## config.mk

```make
export PLATFORM = ihp-sg13g2
export DESIGN_NAME = pipelined_control_unit_flat
export DESIGN_NICKNAME = d
export VERILOG_FILES = /design/src/rtl/pipelined_control_unit_if.sv /design/src/rtl/pipelined_control_unit.sv /design/src/flat_wrapper.sv
export SDC_FILE = /design/constraint.sdc
export NUM_CORES = 1
export LEC_CHECK = 0
export ABC_AREA = 0
export ABC_CLOCK_PERIOD_IN_PS = 1000
export BUFFER_PORTS_ARGS = -buffer_cell sg13g2_buf_1
export CELL_PAD_IN_SITES_DETAIL_PLACEMENT = 0
export CELL_PAD_IN_SITES_GLOBAL_PLACEMENT = 1
export CORE_MARGIN = 24
export CORE_UTILIZATION = 40
export CTS_BUF_LIST = sg13g2_buf_4
export CTS_CLUSTER_DIAMETER = 120
export DETAILED_ROUTE_END_ITERATION = 10
export GPL_TIMING_DRIVEN = 0
export PLACE_DENSITY_LB_ADDON = 0.12
export SYNTH_ARGS = -nofsm -noshare
export SYNTH_HDL_FRONTEND = slang
export SYNTH_SLANG_ARGS = --single-unit
export TNS_END_PERCENT = 1
```

## constraint.sdc

```tcl
create_clock -name CLK -period 1 [get_ports CLK]
set_input_delay 0.05 -clock CLK [delete_from_list [all_inputs] [get_ports CLK]]
set_output_delay 0.05 -clock CLK [all_outputs]
set_load 0.005 [all_outputs]
```

## src/rtl/pipelined_control_unit_if.sv

```systemverilog
// rtl/pipelined_control_unit_if.sv - decode inputs, hazard/ALU-flag inputs and staged control outputs
interface pipelined_control_unit_if #(
  parameter int ALU_CTRL_W = 4
);
  logic [6:0]            OP;
  logic [2:0]            funct3;
  logic                  funct75;
  logic                  StallE;
  logic                  FlushE;
  logic                  ZeroE;
  logic                  LtE;
  logic                  LtuE;
  logic [2:0]            ImmSrcD;
  logic                  RegWriteE;
  logic                  RegWriteM;
  logic                  RegWriteW;
  logic [1:0]            ResultSrcE;
  logic [1:0]            ResultSrcM;
  logic [1:0]            ResultSrcW;
  logic                  MemWriteE;
  logic                  MemWriteM;
  logic                  ALUSrcAE;
  logic                  ALUSrcBE;
  logic [ALU_CTRL_W-1:0] ALUControlE;
  logic                  PCSrcE;
  logic                  PCTargetSrcE;
  logic                  IllegalW;

  modport master (
    output OP, funct3, funct75, StallE, FlushE, ZeroE, LtE, LtuE,
    input  ImmSrcD, RegWriteE, RegWriteM, RegWriteW, ResultSrcE, ResultSrcM, ResultSrcW,
    input  MemWriteE, MemWriteM, ALUSrcAE, ALUSrcBE, ALUControlE, PCSrcE, PCTargetSrcE, IllegalW
  );

  modport slave (
    input  OP, funct3, funct75, StallE, FlushE, ZeroE, LtE, LtuE,
    output ImmSrcD, RegWriteE, RegWriteM, RegWriteW, ResultSrcE, ResultSrcM, ResultSrcW,
    output MemWriteE, MemWriteM, ALUSrcAE, ALUSrcBE, ALUControlE, PCSrcE, PCTargetSrcE, IllegalW
  );
endinterface

```

## src/rtl/pipelined_control_unit.sv

```systemverilog
// rtl/pipelined_control_unit.sv - RV32I decode plus ID/EX, EX/MEM, MEM/WB control registers and branch resolve
module pipelined_control_unit #(
  parameter int ALU_CTRL_W   = 4,
  parameter int ILLEGAL_TRAP = 1
) (
  input logic                     CLK,
  input logic                     RST,
  pipelined_control_unit_if.slave ctl
);
  typedef struct packed {
    logic       reg_write;
    logic [1:0] result_src;
    logic       mem_write;
    logic       alu_src_a;
    logic       alu_src_b;
    logic [3:0] alu_ctrl;
    logic       branch;
    logic       jump;
    logic       jump_reg;
    logic       illegal;
    logic [2:0] funct3;
  } id_ex_t;

  typedef struct packed {
    logic       reg_write;
    logic [1:0] result_src;
    logic       mem_write;
    logic       illegal;
  } ex_mem_t;

  typedef struct packed {
    logic       reg_write;
    logic [1:0] result_src;
    logic       illegal;
  } mem_wb_t;

  id_ex_t  dec;
  id_ex_t  ex;
  ex_mem_t mem;
  mem_wb_t wb;
  logic [2:0] imm_src_d;
  logic       cond;

  function automatic logic [3:0] alu_op(input logic [2:0] f3, input logic alt);
    case (f3)
      3'b000:  alu_op = alt ? 4'b0001 : 4'b0000;
      3'b001:  alu_op = 4'b0111;
      3'b010:  alu_op = 4'b0101;
      3'b011:  alu_op = 4'b0110;
      3'b100:  alu_op = 4'b0100;
      3'b101:  alu_op = alt ? 4'b1001 : 4'b1000;
      3'b110:  alu_op = 4'b0011;
      default: alu_op = 4'b0010;
    endcase
  endfunction

  always_comb begin
    dec        = '0;
    imm_src_d  = 3'b000;
    dec.funct3 = ctl.funct3;
    case (ctl.OP)
      7'b0000011: begin
        dec.reg_write  = 1'b1;
        dec.result_src = 2'b01;
        dec.alu_src_b  = 1'b1;
      end
      7'b0100011: begin
        dec.mem_write = 1'b1;
        dec.alu_src_b = 1'b1;
        imm_src_d     = 3'b001;
      end
      7'b0110011: begin
        dec.reg_write = 1'b1;
        dec.alu_ctrl  = alu_op(ctl.funct3, ctl.funct75);
      end
      7'b0010011: begin
        // funct7[5] only distinguishes SRA/SRL among immediate ops; ADDI never becomes SUB
        dec.reg_write = 1'b1;
        dec.alu_src_b = 1'b1;
        dec.alu_ctrl  = alu_op(ctl.funct3, (ctl.funct3 == 3'b101) && ctl.funct75);
      end
      7'b1100011: begin
        if (ctl.funct3[2:1] == 2'b01) begin
          dec.illegal = 1'b1;
        end else begin
          dec.branch   = 1'b1;
          dec.alu_ctrl = 4'b0001;
          imm_src_d    = 3'b010;
        end
      end
      7'b1101111: begin
        dec.jump       = 1'b1;
        dec.reg_write  = 1'b1;
        dec.result_src = 2'b10;
        imm_src_d      = 3'b011;
      end
      7'b1100111: begin
        dec.jump       = 1'b1;
        dec.jump_reg   = 1'b1;
        dec.reg_write  = 1'b1;
        dec.result_src = 2'b10;
        dec.alu_src_b  = 1'b1;
      end
      7'b0110111: begin
        dec.reg_write = 1'b1;
        dec.alu_src_b = 1'b1;
        dec.alu_ctrl  = 4'b1010;
        imm_src_d     = 3'b100;
      end
      7'b0010111: begin
        dec.reg_write = 1'b1;
        dec.alu_src_a = 1'b1;
        dec.alu_src_b = 1'b1;
        imm_src_d     = 3'b100;
      end
      default: dec.illegal = 1'b1;
    endcase
  end

  // A stalled E slot must not be forwarded into M, or its writes would happen twice
  always_ff @(posedge CLK or negedge RST) begin
    if (!RST) begin
      ex  <= '0;
      mem <= '0;
      wb  <= '0;
    end else begin
      if (ctl.FlushE) begin
        ex <= '0;
      end else if (!ctl.StallE) begin
        ex <= dec;
      end
      if (ctl.StallE) begin
        mem <= '0;
      end else begin
        mem.reg_write  <= ex.reg_write;
        mem.result_src <= ex.result_src;
        mem.mem_write  <= ex.mem_write;
        mem.illegal    <= ex.illegal;
      end
      wb.reg_write  <= mem.reg_write;
      wb.result_src <= mem.result_src;
      wb.illegal    <= mem.illegal;
    end
  end

  always_comb begin
    cond = 1'b0;
    case (ex.funct3)
      3'b000:  cond = ctl.ZeroE;
      3'b001:  cond = !ctl.ZeroE;
      3'b100:  cond = ctl.LtE;
      3'b101:  cond = !ctl.LtE;
      3'b110:  cond = ctl.LtuE;
      3'b111:  cond = !ctl.LtuE;
      default: cond = 1'b0;
    endcase
  end

  assign ctl.ImmSrcD      = imm_src_d;
  assign ctl.RegWriteE    = ex.reg_write;
  assign ctl.RegWriteM    = mem.reg_write;
  assign ctl.RegWriteW    = wb.reg_write;
  assign ctl.ResultSrcE   = ex.result_src;
  assign ctl.ResultSrcM   = mem.result_src;
  assign ctl.ResultSrcW   = wb.result_src;
  assign ctl.MemWriteE    = ex.mem_write;
  assign ctl.MemWriteM    = mem.mem_write;
  assign ctl.ALUSrcAE     = ex.alu_src_a;
  assign ctl.ALUSrcBE     = ex.alu_src_b;
  assign ctl.ALUControlE  = ALU_CTRL_W'(ex.alu_ctrl);
  assign ctl.PCSrcE       = ex.jump | (ex.branch & cond);
  assign ctl.PCTargetSrcE = ex.jump_reg;
  assign ctl.IllegalW     = (ILLEGAL_TRAP != 0) ? wb.illegal : 1'b0;
endmodule

```

## src/flat_wrapper.sv

```systemverilog
// flat-port wrapper written by rule: the top's interface ports become plain ports
module pipelined_control_unit_flat 
#(
  parameter int ALU_CTRL_W   = 4,
  parameter int ILLEGAL_TRAP = 1
)
  (CLK, RST, ctl_OP, ctl_funct3, ctl_funct75, ctl_StallE, ctl_FlushE, ctl_ZeroE, ctl_LtE, ctl_LtuE, ctl_ImmSrcD, ctl_RegWriteE, ctl_RegWriteM, ctl_RegWriteW, ctl_ResultSrcE, ctl_ResultSrcM, ctl_ResultSrcW, ctl_MemWriteE, ctl_MemWriteM, ctl_ALUSrcAE, ctl_ALUSrcBE, ctl_ALUControlE, ctl_PCSrcE, ctl_PCTargetSrcE, ctl_IllegalW);
  pipelined_control_unit_if #(.ALU_CTRL_W(ALU_CTRL_W)) ctl_i ();
  input logic CLK;
  input logic RST;
  input wire logic [$bits(ctl_i.OP)-1:0] ctl_OP;
  input wire logic [$bits(ctl_i.funct3)-1:0] ctl_funct3;
  input wire logic [$bits(ctl_i.funct75)-1:0] ctl_funct75;
  input wire logic [$bits(ctl_i.StallE)-1:0] ctl_StallE;
  input wire logic [$bits(ctl_i.FlushE)-1:0] ctl_FlushE;
  input wire logic [$bits(ctl_i.ZeroE)-1:0] ctl_ZeroE;
  input wire logic [$bits(ctl_i.LtE)-1:0] ctl_LtE;
  input wire logic [$bits(ctl_i.LtuE)-1:0] ctl_LtuE;
  output wire logic [$bits(ctl_i.ImmSrcD)-1:0] ctl_ImmSrcD;
  output wire logic [$bits(ctl_i.RegWriteE)-1:0] ctl_RegWriteE;
  output wire logic [$bits(ctl_i.RegWriteM)-1:0] ctl_RegWriteM;
  output wire logic [$bits(ctl_i.RegWriteW)-1:0] ctl_RegWriteW;
  output wire logic [$bits(ctl_i.ResultSrcE)-1:0] ctl_ResultSrcE;
  output wire logic [$bits(ctl_i.ResultSrcM)-1:0] ctl_ResultSrcM;
  output wire logic [$bits(ctl_i.ResultSrcW)-1:0] ctl_ResultSrcW;
  output wire logic [$bits(ctl_i.MemWriteE)-1:0] ctl_MemWriteE;
  output wire logic [$bits(ctl_i.MemWriteM)-1:0] ctl_MemWriteM;
  output wire logic [$bits(ctl_i.ALUSrcAE)-1:0] ctl_ALUSrcAE;
  output wire logic [$bits(ctl_i.ALUSrcBE)-1:0] ctl_ALUSrcBE;
  output wire logic [$bits(ctl_i.ALUControlE)-1:0] ctl_ALUControlE;
  output wire logic [$bits(ctl_i.PCSrcE)-1:0] ctl_PCSrcE;
  output wire logic [$bits(ctl_i.PCTargetSrcE)-1:0] ctl_PCTargetSrcE;
  output wire logic [$bits(ctl_i.IllegalW)-1:0] ctl_IllegalW;
  assign ctl_i.OP = ctl_OP;
  assign ctl_i.funct3 = ctl_funct3;
  assign ctl_i.funct75 = ctl_funct75;
  assign ctl_i.StallE = ctl_StallE;
  assign ctl_i.FlushE = ctl_FlushE;
  assign ctl_i.ZeroE = ctl_ZeroE;
  assign ctl_i.LtE = ctl_LtE;
  assign ctl_i.LtuE = ctl_LtuE;
  assign ctl_ImmSrcD = ctl_i.ImmSrcD;
  assign ctl_RegWriteE = ctl_i.RegWriteE;
  assign ctl_RegWriteM = ctl_i.RegWriteM;
  assign ctl_RegWriteW = ctl_i.RegWriteW;
  assign ctl_ResultSrcE = ctl_i.ResultSrcE;
  assign ctl_ResultSrcM = ctl_i.ResultSrcM;
  assign ctl_ResultSrcW = ctl_i.ResultSrcW;
  assign ctl_MemWriteE = ctl_i.MemWriteE;
  assign ctl_MemWriteM = ctl_i.MemWriteM;
  assign ctl_ALUSrcAE = ctl_i.ALUSrcAE;
  assign ctl_ALUSrcBE = ctl_i.ALUSrcBE;
  assign ctl_ALUControlE = ctl_i.ALUControlE;
  assign ctl_PCSrcE = ctl_i.PCSrcE;
  assign ctl_PCTargetSrcE = ctl_i.PCTargetSrcE;
  assign ctl_IllegalW = ctl_i.IllegalW;
  pipelined_control_unit #(.ALU_CTRL_W(ALU_CTRL_W), .ILLEGAL_TRAP(ILLEGAL_TRAP)) u_core (.CLK(CLK), .RST(RST), .ctl(ctl_i));
endmodule
```

After elaboration in Yosys (flattened, before gate mapping)
Index checks and enable logic that the tools add are counted.
{"block": "totals", "word_cells": 77, "reg_bits": 26, "out_inout_bits": 23, "input_bits": 18}
{"block": "op_classes", "eq_ne": 22, "reduce_logical": 11, "n_bitwise": 2, "mux": 24}
{"cell": "one-hot mux 4 bit (7 select lines)", "count": 2}
{"cell": "2-to-1 mux 17 bit", "count": 2}
{"cell": "equality test 3 bit (second input constant)", "count": 7}
{"cell": "equality test 7 x 6 -> 1 bit (second input constant)", "count": 3}
{"cell": "equality test 7 bit (second input constant)", "count": 3}
{"cell": "one-hot mux 4 bit (4 select lines)", "count": 1}
{"cell": "equality test 7 x 5 -> 1 bit (second input constant)", "count": 2}
{"cell": "2-to-1 mux 1 bit", "count": 12}
{"cell": "one-hot mux 3 bit (4 select lines)", "count": 1}
{"cell": "OR reduction 8 bit", "count": 1}
{"cell": "equality test 7 x 2 -> 1 bit (second input constant)", "count": 1}
{"cell": "OR reduction 7 bit", "count": 1}
{"cell": "equality test 3 x 1 -> 1 bit (second input constant)", "count": 2}
{"cell": "equality test 3 x 2 -> 1 bit (second input constant)", "count": 2}
{"cell": "logical NOT 3 bit", "count": 2}
{"cell": "one-hot mux 1 bit (6 select lines)", "count": 1}
{"cell": "OR reduction 6 bit", "count": 1}
{"cell": "2-to-1 mux 5 bit", "count": 1}
{"cell": "2-to-1 mux 2 bit", "count": 2}
{"cell": "one-hot mux 2 bit (2 select lines)", "count": 1}
{"cell": "OR reduction 2 bit", "count": 2}
{"cell": "logical NOT 1 bit", "count": 3}
{"cell": "equality test 2 x 1 -> 1 bit (second input constant)", "count": 1}
{"cell": "inequality test 2 x 1 -> 1 bit (second input constant)", "count": 1}
{"cell": "4 further kinds", "count": 4}

Depth between registers and ports, before layout
Gate-level depths: netlist (run 1).
{"block": "depth", "word_depth": 7, "ltp_mapped": 5, "ltp_nobuf": 4}

Worst setup path after synthesis (run 1)
No wires, ideal clock.
{"block": "synth_path", "kind": "register to output", "start": "register u_core.ex[1] in the netlist's numbering", "end": "output port ctl_PCSrcE", "path_slack_ps": 281, "n_path_buf": 0, "arrival_ps": 669, "path_stages_with_launch": 5, "cell_sequence": "dfrbpq_1 mux2_1 xor2_1 a21o_1 a21o_1"}
{"block": "synth_via", "elab_chain_len": 4, "elab_cells_between_ends": 9}
{"element": "from (decl)", "line_no": "pipelined_control_unit.sv:38", "text": "id_ex_t ex;"}
{"element": "from (signal assigned)", "line_no": "pipelined_control_unit.sv:123", "text": "ex <= '0;"}
{"element": "from (signal assigned)", "line_no": "pipelined_control_unit.sv:128", "text": "ex <= '0;"}
{"element": "from (signal assigned)", "line_no": "pipelined_control_unit.sv:130", "text": "ex <= dec;"}
{"element": "equality test 3 bit, or another cell as far along", "line_no": "pipelined_control_unit.sv:148", "text": "case (ex.funct3)"}
{"element": "one-hot mux 1 bit (6 select lines) *", "line_no": "pipelined_control_unit.sv:148"}
{"element": "bitwise AND 1 bit *", "line_no": "pipelined_control_unit.sv:171", "text": "assign ctl.PCSrcE = ex.jump | (ex.branch & cond);"}
{"element": "bitwise OR 1 bit *", "line_no": "pipelined_control_unit.sv:171"}
{"element": "to (decl)", "line_no": "flat_wrapper.sv:31", "text": "output wire logic [$bits(ctl_i.PCSrcE)-1:0] ctl_PCSrcE;"}
Mark *: on every way between the ends. The rest lies on a longest branch, timed or not.

Worst setup path in the final report (run 1)
Ends and elaborated chain as after synthesis.

==> results.ini, run 1 <==
[run_status]
status = finished, final reports clean

[drt]
postRouteAntennaNets = 0
drt_pass1_iterations = 4
drt-metal2-wl_mm = 2.55
num_vias = 1127
wl_metal4_um = 55
drt_wl_total_mm = 5.00
via_per_inst = 5.64
metal3WireLength_mm = 2.39
avgRoutedWirePerCell_um = 25.0
drt_iter0_drc = 120
remaining_drc_errors = 0

[worst_hold_path]
hp-class = input port to register

[worst_setup_path]
crit_top_cell = a21o_1
slowest_stage = dfrbpq_2
crit_path_start_kind = register
cp_top_family = compound AO/OA/AOI/OAI gates
slowest_delay_ns = 0.19
cp-end-kind = output pin
cp_max_fo = 2
path_cells = mux2_1 -> xor2_1 -> a21o_1 -> a21o_1 -> buf_2
critical_path_buf_inv_count = 1
arrival_ns = 0.94
critPathKind = register to output pin
cp.required_ns = 0.95

[sta]
worstMarginPinSlew_ns = 0.241
finalHoldViolCount = 0
finalSetupViolations = 0
fin_crit_ns = 0.993
relSlewSlack_pct = 90.4
setup_ws_ns = 0.00714
rsz0062_at_grt = true
drv_fanout = 0
finalMaxSlewViolations = 0
clock_skew_ns = 0.00687
max_freq_ghz = 1.01
fin_crit_sh_pct = 99.3

[floorplan]
std_cell_rows = 19
core_mm2 = 0.00541
die_w_um = 124
initial_core_util_pct = 42.3
taps = 0
die_h_um = 124
pin_count = 41
dieArea_mm2 = 0.0153

[power]
p_clk_share_pct = 21.6
p_int_mw = 1.62
power_switching_mw = 0.327
p_sw_share_pct = 16.8
p_seq_share_pct = 70.7
power_density_mw_per_mm2 = 710
peakVddDrop_uv = 3990
leakagePower_nw = 176
p_total_mw = 1.95
p_comb_share_pct = 7.7

[clock_tree]
cts_root_buf = buf_4
cts_hold_buf = 0
numCtsBuffers = 5
cts_tree = built
clkTransAtPathRegs_ns = 0.05
clk_latency_ns = 0.20
htree_levels = 2
cts_sinks = 25
clockBufferDepth = 2

[synth]
syn_nets = 160
yosysTopAreaCell = dfrbpq_1
synth.distinct_cells = 26
ys_ff_latch = 25
synth_most_common_cell = dfrbpq_1
synthTopCellsByArea = dfrbpq_1 (54%), a21oi_1 (5.6%), nand2_1 (5.4%), buf_1 (4.1%), nor2_1 (4.1%)
yosysSeqAreaShare_pct = 53.5
ys_warn_count = 1
syn_area_mm2 = 0.00229
syn_area_per_cell_um2 = 16.1
synthFlopType = dfrbpq_1
syn_inst = 142
synthTopCellsByCount = dfrbpq_1 (25), nand2_1 (17), a21oi_1 (14), buf_1 (13), nor2_1 (13)
synth_top_cell_area_share_pct = 53.5

[flow_run]
maxCapViolCount = 0

[finish]
final_cell_area_mm2 = 0.00275
n_fill_cell = 322
multiInputGateArea_um2 = 933
final_util_pct = 50.8
drive_gt1_share_pct = 7.00
ff_latch_area_mm2 = 0.00123
antenna_cells = 0
area_growth_pct = 20.1
fin_nets = 217

[global_route]
grt_pass1_wl_mm = 7.87
grt_pass1_vias = 1181
grt_usage_pct = 4.60
grt-ovfl-total = 0
grt_max_degree = 9
antenna_found_initial = 0

[place]
hpwl_mm = 4.02
dpl_cell_area_mm2 = 0.00264
gp_congestion = 0.531
place_ws_ns = 0.000672
io_buffers = 38

[per-stage QoR]
step	std cells	setup TNS (ns)	hold WS, ns
6_report	200	0	0.0905
5_1_grt	200	-0.0523	0.0909
4_1_cts	199	-0.00222	0.0818
3_5_place_dp	190	0	0.184
3_3_place_gp	180	0	0.184
2_1_floorplan	142	0	0.147
[cell type report]
| cell class | instances | share of cell area [%] |
|---|---|---|
| sequential | 25 | 44.6 |
| multi-input combinational | 98 | 33.9 |
| timing repair buffer | 50 | 13.4 |
| buffer | 14 | 3.76 |
| clock buffer | 5 | 2.64 |
| inverter | 5 | 0.991 |
| clock inverter | 3 | 0.594 |
[worst paths after layout]
check	depth (start not counted)	endpoint	start	slack, ns
worst max register to register	4	u_core.ex[1]$_DFFE_PN0P_	u_core.ex[1]$_DFFE_PN0P_	0.41
max in group asynchronous	4	u_core.ctl.IllegalW$_DFF_PN0_	RST	0.30
worst min register to register	0	u_core.ctl.IllegalW$_DFF_PN0_	u_core.mem[0]$_DFF_PN0_	0.20
worst min-delay path	4	u_core.ctl.ResultSrcE[0]$_DFFE_PN0P_	ctl_StallE	0.09
worst max-delay path	5	ctl_PCSrcE	u_core.ex[1]$_DFFE_PN0P_	0.007
min in group asynchronous	2	u_core.ex[6]$_DFFE_PN0P_	RST	0.17
[power by group through the flow]
stage	Combinational (mW)	Clock, mW	Sequential (mW)
2_1_floorplan	0.0728	0	1.40
3_3_place_gp	0.135	0	1.40
3_5_place_dp	0.148	0	1.40
4_1_cts	0.150	0.433	1.38
5_1_grt	0.171	0.470	1.38
6_report	0.150	0.422	1.38
[worst register-to-register path, stage by stage (launching register included)]
cell and delay, ns:
dfrbpq_2 0.19, buf_1 0.07, buf_1 0.08, nand2_1 0.06, a21oi_1 0.07
[logic make-up after synthesis]
logic type	after synthesis	share of synthesized area [%]
DFF	25	53.5
and+or+nand+nor	65	25.3
muxes	1	0.793
AOI/OAI and AO/OA	29	12.8
xor gates and xnor gates	3	1.90
buffers and inverters	19	5.71
[state kept, by name, summed over array words and instances (netlist names)]
| signal | count |
|---|---|
| u_core.ctl.IllegalW | 1 |
| u_core.ctl.RegWriteW | 1 |
| u_core.ex | 6 |
| u_core.ctl.ALUSrcBE | 1 |
| u_core.ctl.MemWriteE | 1 |
| u_core.ctl.ResultSrcM | 2 |
| u_core.ctl.RegWriteM | 1 |
| u_core.ctl.MemWriteM | 1 |
| u_core.ctl.ResultSrcW | 2 |
| u_core.ctl.ALUControlE | 4 |
| u_core.ctl.ResultSrcE | 1 |
| u_core.ctl.ALUSrcAE | 1 |
| u_core.mem | 1 |
| u_core.ctl.PCTargetSrcE | 1 |
| u_core.ctl.RegWriteE | 1 |
[cells in the final DEF, fill, tap and decap left out, types with 5 or more instances in the layout]
cell,count
a21oi_1,14
a22oi_1,5
buf_1,60
buf_4,5
dfrbpq_1,24
inv_1,8
nand2_1,17
nand3_1,5
nor2_1,13
nor2b_1,7
nor3_1,6
o21ai_1,5
[timing repair]
action                                  in CTS  in global routing
setup buffers                                1                  1
pin swaps                                    2                  2
gates resized for setup                      2                  2
endpoints found under the setup margin       1                  2
[routing by layer]
layer / GRT usage (%) / vias up / part of all wire, %
Metal1: - / 616 / -
Metal2: 11.1 / 501 / 51
Metal3: 7.64 / 10 / 48
Metal4: 0 / 0 / 1.1
Metal5: 0 / - / 0
Note: power is estimated with default switching activity, not from simulation.
==> run 2: changes to the inputs <==
--- a/config.mk
+++ b/config.mk
@@ -5,7 +5,7 @@
 export SDC_FILE = /design/constraint.sdc
 export NUM_CORES = 1
 export LEC_CHECK = 0
-export ABC_AREA = 0
+export ABC_AREA = 1
 export ABC_CLOCK_PERIOD_IN_PS = 1000
 export BUFFER_PORTS_ARGS = -buffer_cell sg13g2_buf_1
 export CELL_PAD_IN_SITES_DETAIL_PLACEMENT = 0
==> run 2 against run 1 <==
Compared with the run above:
- final cell count stayed put
- setup slack improved by 0.087 ns
- via count fell by 5.9%
- critical path type unchanged
- total power decreased by 2.1%
- cell area down 0.73%
- critical endpoint unchanged
- count of clock-buffer cells in the layout unchanged
- area after synthesis grew 0.63%
- non-clock buffer count down 9
- routed wire length decreased by 4.0%
- first-iteration DRC count shrank 52%
- die area up 0.39%
- core utilization fell by 0.69 points
==> results.ini, run 2 <==
[power]
power_switching_mw = 0.307  ; was 0.327 mW
p_clk_share_pct = 21.6  ; about the same
p_int_mw = 1.60  ; was 1.62 mW
p_total_mw = 1.91  ; was 1.95 mW
p_seq_share_pct = 71.9  ; was 70.7%
power_density_mw_per_mm2 = 700  ; was 710 mW/mm2
peakVddDrop_uv = 6390  ; was 3990 uV
leakagePower_nw = 175  ; was 176 nW
p_sw_share_pct = 16.1  ; was 16.8%
p_comb_share_pct = 6.5  ; was 7.7%

[clock_tree]
clk_latency_ns = 0.19  ; was 0.20 ns
numCtsBuffers = 5  ; unchanged
cts_root_buf = buf_4  ; unchanged
cts_hold_buf = 0  ; unchanged
clockBufferDepth = 2  ; unchanged
cts_tree = built  ; unchanged
htree_levels = 2  ; unchanged
clkTransAtPathRegs_ns = 0.05  ; about the same
cts_sinks = 25  ; unchanged

[finish]
layout_common_cells = buf_1 (54), dfrbpq_1 (24), nand2_1 (21), inv_1 (17), o21ai_1 (15)  ; was buf_1 (60), dfrbpq_1 (24), nand2_1 (17), a21oi_1 (14), nor2_1 (13)
antenna_cells = 0  ; unchanged
regMostFlops = u_core.ex  ; unchanged
final_common_cell = buf_1  ; unchanged
stdcell_count = 200  ; unchanged
final_util_pct = 50.1  ; was 50.8%
final_cell_area_mm2 = 0.00273  ; was 0.00275 mm2
fin_nets = 217  ; unchanged
drive_gt1_share_pct = 16.0  ; was 7.00%
area_growth_pct = 18.4  ; was 20.1%
largest_reg_flops = 6  ; unchanged

[sta]
drv_fanout = 0  ; unchanged
relSlewSlack_pct = 90.5  ; was 90.4%
finalMaxSlewViolations = 0  ; unchanged
clock_skew_ns = 0.00349  ; was 0.00687 ns
whs_ns = 0.0676  ; was 0.0905 ns
finalSetupViolations = 0  ; unchanged
worstMarginPinSlew_ns = 0.237  ; was 0.241 ns
fin_tns_setup_ns = 0  ; unchanged
finalHoldViolCount = 0  ; unchanged
rsz0062_at_grt = false  ; was true
fin_crit_sh_pct = 90.6  ; was 99.3%
setup_ws_ns = 0.0944  ; was 0.00714 ns
max_freq_ghz = 1.10  ; was 1.01 GHz
fin_crit_ns = 0.906  ; was 0.993 ns

[place]
hpwl_mm = 4.02  ; about the same
io_buffers = 40  ; was 38
gp_congestion = 0.514  ; was 0.531
place_ws_ns = -0.0201  ; was 0.000672 ns
place_inst = 191  ; was 190
dpl_cell_area_mm2 = 0.00263  ; was 0.00264 mm2

[global_route]
top_usage_layer = Metal2  ; unchanged
grt_max_degree = 9  ; unchanged
antenna_found_initial = 0  ; unchanged
use_metal3_pct = 7.14  ; was 7.64%
grt_pass1_vias = 1132  ; was 1,181
grt_usage_pct = 4.41  ; was 4.60%
metal4_usage_pct = 0.150  ; was 0%
grt-ovfl-total = 0  ; unchanged
grt_pass1_wl_mm = 7.35  ; was 7.87 mm
use_metal2_pct = 10.8  ; was 11.1%

[worst_setup_path]
cp-end-kind = output pin  ; unchanged
crit_path_start_kind = register  ; unchanged
r2r-end = u_core.ex[1]$_DFFE_PN0P_  ; unchanged
cp.required_ns = 0.95  ; about the same
r2r_start = u_core.ex[1]$_DFFE_PN0P_  ; unchanged
rrSetupSlack_ns = 0.50  ; was 0.41 ns
critPathKind = register to output pin  ; unchanged
arrival_ns = 0.86  ; was 0.94 ns
cp_max_fo = 3  ; was 2
reg2regPathDepth = 3  ; was 4

[drt]
drt_pass1_iterations = 4  ; unchanged
remaining_drc_errors = 0  ; unchanged
avgRoutedWirePerCell_um = 24.0  ; was 25.0 um
drt_wl_total_mm = 4.80  ; was 5.00 mm
via_per_inst = 5.30  ; was 5.64
num_vias = 1060  ; was 1,127
postRouteAntennaNets = 0  ; unchanged
drt_iter0_drc = 58  ; was 120

[floorplan]
initial_core_util_pct = 42.3  ; about the same
taps = 0  ; unchanged
die_w_um = 124  ; about the same
pin_count = 41  ; unchanged
die_h_um = 124  ; about the same
core_mm2 = 0.00545  ; was 0.00541 mm2
std_cell_rows = 19  ; unchanged
dieArea_mm2 = 0.0153  ; about the same

[worst_hold_path]
hp-class = input port to register  ; unchanged
hp-start = ctl_funct3[0]  ; was ctl_StallE
hold_depth = 3  ; was 4
holdPathEnd = u_core.ex[0]$_DFFE_PN0P_  ; was u_core.ctl.ResultSrcE[0]$_DFFE_PN0P_

[synth]
yosysTopAreaCell = dfrbpq_1  ; unchanged
syn_area_mm2 = 0.00230  ; was 0.00229 mm2
synth_top_cell_area_share_pct = 53.2  ; was 53.5%
synth_most_common_cell = dfrbpq_1  ; unchanged
syn_inst = 146  ; was 142
ys_warn_count = 1  ; unchanged
ys_ff_latch = 25  ; unchanged
synthTopCellsByArea = dfrbpq_1 (53%), nand2_1 (6.6%), o21ai_1 (5.9%), inv_1 (3.3%), nand2_2 (3.3%)  ; was dfrbpq_1 (54%), a21oi_1 (5.6%), nand2_1 (5.4%), buf_1 (4.1%), nor2_1 (4.1%)
syn_nets = 164  ; was 160
synth.distinct_cells = 26  ; unchanged
synthTopCellsByCount = dfrbpq_1 (25), nand2_1 (21), o21ai_1 (15), inv_1 (14), nor2_1 (9)  ; was dfrbpq_1 (25), nand2_1 (17), a21oi_1 (14), buf_1 (13), nor2_1 (13)
synthFlopType = dfrbpq_1  ; unchanged
syn_area_per_cell_um2 = 15.8  ; was 16.1 um2
yosysSeqAreaShare_pct = 53.2  ; was 53.5%

[run_status]
status = finished, final reports clean  ; unchanged

[flow_run]
maxCapViolCount = 0  ; unchanged

==> run 2: cell types whose count changed in the layout (fill, tap and decap cells not counted), moves of 6 or more <==
cell     delta
o21ai_1    +10
inv_1       +9
a21oi_1     -6
buf_1       -6
nand2_2     +6
==> run 2: kinds of logic after synthesis <==
logic type | Yosys count | synth area share [%]
flip-flops | 25 | 53.2
AO/OA/AOI/OAI | 27 | 11.3
AND/OR/NAND/NOR | 63 | 25.6
XOR/XNOR | 1 | 0.630
buffers and inverters | 30 | 9.22
==> run 2: worst max path at each step <==
stage	from	end	slack, ns	cells after the start
3_3_place_gp	ctl_StallE	u_core.ctl.ALUSrcAE$_DFFE_PN0P_	-0.003	5
4_1_cts	u_core.ex[1]$_DFFE_PN0P_	ctl_PCSrcE	0.04	7
6_report	u_core.ex[1]$_DFFE_PN0P_	ctl_PCSrcE	0.09	7
3_5_place_dp	ctl_StallE	u_core.ctl.PCTargetSrcE$_DFFE_PN0P_	-0.02	6
5_1_grt	u_core.ex[1]$_DFFE_PN0P_	ctl_PCSrcE	0.009	7
2_1_floorplan	ctl_OP[1]	u_core.ctl.ALUControlE[0]$_DFFE_PN0P_	0.34	8
==> run 2: repair_timing <==
item | in CTS | in global routing
setup buffers | 0 | 1
resized for setup | 0 | 1
endpoints found under the setup margin | 0 | 1
==> run 2: area by class of cell <==
| cell class | count | area (um2) |
|---|---|---|
| Inverter | 21 | 145 |
| Multi-Input combinational cell | 91 | 865 |
| Buffer | 9 | 67.1 |
| Timing Repair Buffer | 46 | 334 |
| Clock buffer | 5 | 72.6 |
| Fill cell | 355 | 2720 |
| Clock inverter | 3 | 16.3 |
| Sequential cell | 25 | 1230 |
==> run 2: critical path: stages, from the launching register on <==
cell,delay (ns)
dfrbpq_2,0.19
nand2_1,0.03
o21ai_1,0.05
xnor2_1,0.10
o21ai_1,0.11
nand2_1,0.06
nand2_1,0.04
buf_1,0.07
==> run 2: power groups by stage <==
stage,Sequential (mW),Clock [mW],Combinational (mW)
floorplan,1.39,0,0.0587
global placement,1.39,0,0.118
detailed placement,1.39,0,0.125
CTS,1.37,0.430,0.126
global route,1.37,0.469,0.141
finish,1.37,0.412,0.125
==> run 2: routing by layer <==
| metal | routed length [um] | up-vias |
|---|---|---|
| Metal5 | 0 | - |
| Metal4 | 165 | 0 |
| Metal3 | 2170 | 29 |
| Metal2 | 2460 | 435 |
| Metal1 | - | 596 |
==> run 3: changes to the inputs <==
--- a/config.mk
+++ b/config.mk
@@ -12,7 +12,7 @@
 export CELL_PAD_IN_SITES_GLOBAL_PLACEMENT = 1
 export CORE_MARGIN = 24
 export CORE_UTILIZATION = 40
-export CTS_BUF_LIST = sg13g2_buf_4
+export CTS_BUF_LIST = sg13g2_buf_16
 export CTS_CLUSTER_DIAMETER = 120
 export DETAILED_ROUTE_END_ITERATION = 10
 export GPL_TIMING_DRIVEN = 0
==> run 3 against run 2 <==
Compared with the run above:
- maximum frequency rose by 4.2%
- core utilization increased by 2.7 points
- final cell count shrank 0.50%
- critical path depth unchanged
- global-route usage decreased by 0.059 points
- register-to-register slack improved by 0.04 ns
- clock power increased to 2.5 times the previous value
- largest power group unchanged
- count of clock-buffer cells in the layout is the same
==> results.ini, run 3 (synthesized netlist as in run 2, its figures left out) <==
[floorplan]
std_cell_rows = 19  ; unchanged
initial_core_util_pct = 42.3  ; unchanged
taps = 0  ; unchanged
die_h_um = 124  ; unchanged
pin_count = 41  ; unchanged
dieArea_mm2 = 0.0153  ; unchanged
die_w_um = 124  ; unchanged
core_mm2 = 0.00545  ; unchanged

[clock_tree]
clk_latency_ns = 0.13  ; was 0.19 ns
post_cts_resize_count = 0  ; unchanged
cts_hold_buf = 0  ; unchanged
htree_levels = 2  ; unchanged
clockBufferDepth = 2  ; unchanged
clkTransAtPathRegs_ns = 0.02  ; was 0.05 ns
cts_root_buf = buf_16  ; was buf_4
cts_setup_buffers = 0  ; unchanged
cts_sinks = 25  ; unchanged
numCtsBuffers = 5  ; unchanged
cts_tree = built  ; unchanged

[sta]
rsz0062_at_grt = false  ; unchanged
relSlewSlack_pct = 90.5  ; about the same
clock_skew_ns = 0.000623  ; was 0.00349 ns
fin_crit_ns = 0.869  ; was 0.906 ns
drv_fanout = 0  ; unchanged
finalSetupViolations = 0  ; unchanged
setup_ws_ns = 0.131  ; was 0.0944 ns
finalHoldViolCount = 0  ; unchanged
finalMaxSlewViolations = 0  ; unchanged
max_freq_ghz = 1.15  ; was 1.10 GHz
fin_crit_sh_pct = 86.9  ; was 90.6%
worstMarginPinSlew_ns = 0.239  ; was 0.237 ns

[worst_setup_path]
critical_path_buf_inv_count = 4  ; was 1
cp_max_fo = 8  ; was 3
path_cells = buf_1 -> inv_1 -> nor2_1 -> buf_2 -> buf_1 -> nand2_1 -> nand2_2  ; was nand2_1 -> o21ai_1 -> xnor2_1 -> o21ai_1 -> nand2_1 -> nand2_1 -> buf_1
cp-end-kind = register  ; was output pin
cp_top_family = buffers and inverters  ; was flip-flops
cp.required_ns = 1.02  ; was 0.95 ns
arrival_ns = 0.89  ; was 0.86 ns
slowest_delay_ns = 0.17  ; was 0.19 ns
crit_top_cell = buf_1  ; was nand2_1
slowest_stage = buf_1  ; was dfrbpq_2
critPathKind = input port to register  ; was register to output pin
crit_path_start_kind = input port  ; was register

[drt]
drt_iter0_drc = 57  ; was 58
remaining_drc_errors = 0  ; unchanged
drt_wl_total_mm = 4.81  ; was 4.80 mm
num_vias = 1073  ; was 1,060
drt_pass1_iterations = 5  ; was 4
via_per_inst = 5.39  ; was 5.30
avgRoutedWirePerCell_um = 24.2  ; was 24.0 um
postRouteAntennaNets = 0  ; unchanged

[place]
io_buffers = 40  ; unchanged
place_ws_ns = -0.0201  ; unchanged
place_inst = 191  ; unchanged
gp_congestion = 0.514  ; unchanged
hpwl_mm = 4.02  ; unchanged

[finish]
final_common_cell = buf_1  ; unchanged
n_fill_cell = 344  ; was 355
drive_gt1_share_pct = 15.6  ; was 16.0%
fin_nets = 216  ; was 217
final_util_pct = 52.7  ; was 50.1%
antenna_cells = 0  ; unchanged
stdcell_count = 199  ; was 200
regMostFlops = u_core.ex  ; unchanged
layout_common_cells = buf_1 (53), dfrbpq_1 (25), nand2_1 (21), inv_1 (17), o21ai_1 (15)  ; was buf_1 (54), dfrbpq_1 (24), nand2_1 (21), inv_1 (17), o21ai_1 (15)
largest_reg_flops = 6  ; unchanged
area_growth_pct = 24.7  ; was 18.4%

[global_route]
antenna_found_initial = 0  ; unchanged
grt_pass1_wl_mm = 7.34  ; was 7.35 mm
grt-ovfl-total = 0  ; unchanged
grt_pass1_vias = 1133  ; was 1,132
grt_usage_pct = 4.35  ; was 4.41%
grt_max_degree = 9  ; unchanged

[power]
power_density_mw_per_mm2 = 884  ; was 700 mW/mm2
peakVddDrop_uv = 5840  ; was 6390 uV
p_total_mw = 2.54  ; was 1.91 mW
leakagePower_nw = 171  ; was 175 nW

[run_status]
status = finished, final reports clean  ; unchanged

[worst_hold_path]
hp-class = input port to register  ; unchanged

[flow_run]
maxCapViolCount = 0  ; unchanged

## run 3: cell types whose count changed in the layout (fill, tap and decap cells not counted)
cell      previous run  this run
dfrbpq_1            24        25
buf_1               54        53
dfrbpq_2             1         0
buf_16               0         5
buf_4                5         0
## run 3: power by group
group	internal, mW	switching (mW)
clock	0.737	0.298
combinational	0.0392	0.0846
sequential	1.38	0.00517
total	2.15	0.388
## run 3: area by class of cell
| cell class | count | area, um2 | area share (%) |
|---|---|---|---|
| repair buffers | 45 | 327 | 11.4 |
| plain buffers | 9 | 67.1 | 2.34 |
| clock buffers | 5 | 227 | 7.90 |
| inverters | 21 | 145 | 5.05 |
| flip-flops and latches | 25 | 1220 | 42.6 |
| multi-input cells | 91 | 865 | 30.1 |
| clock inverters | 3 | 16.3 | 0.569 |
## run 3: layer usage
metal   vias to the layer above  routed length [um]  track usage [%]
Metal1                      592                   -                -
Metal2                      462                2560             10.9
Metal3                       17                2190             6.95
Metal4                        2                  58                0
Metal5                        -                   6                0
## run 3: worst reg2reg max path, stage delays in order (launching register included)
cell	delay (ns)
dfrbpq_1	0.17
inv_1	0.04
o21ai_1	0.11
## run 3: final timing paths
check / end / cells past startpoint / slack (ns) / start
min in group asynchronous: u_core.ctl.ResultSrcM[0]$_DFF_PN0_ / 1 / 0.16 / RST
max in group asynchronous: u_core.ctl.RegWriteW$_DFF_PN0_ / 3 / 0.28 / RST
setup / recovery: u_core.ctl.ALUControlE[0]$_DFFE_PN0P_ / 7 / 0.13 / ctl_StallE
setup reg to reg: u_core.ctl.MemWriteE$_DFFE_PN0P_ / 2 / 0.54 / u_core.ctl.MemWriteE$_DFFE_PN0P_
hold reg to reg: u_core.ctl.IllegalW$_DFF_PN0_ / 0 / 0.19 / u_core.mem[0]$_DFF_PN0_
hold / removal: u_core.ex[0]$_DFFE_PN0P_ / 3 / 0.14 / ctl_funct3[0]
## run 3: stage by stage
| stage | cell area [um2] | TNS (ns) | hold WS [ns] |
|---|---|---|---|
| floorplan | 2300 | 0 | 0.103 |
| global placement | 2590 | -0.00269 | 0.184 |
| detailed placement | 2630 | -0.119 | 0.186 |
| CTS | 2870 | 0 | 0.134 |
| global route | 2870 | 0 | 0.157 |
| finish | 2870 | 0 | 0.139 |
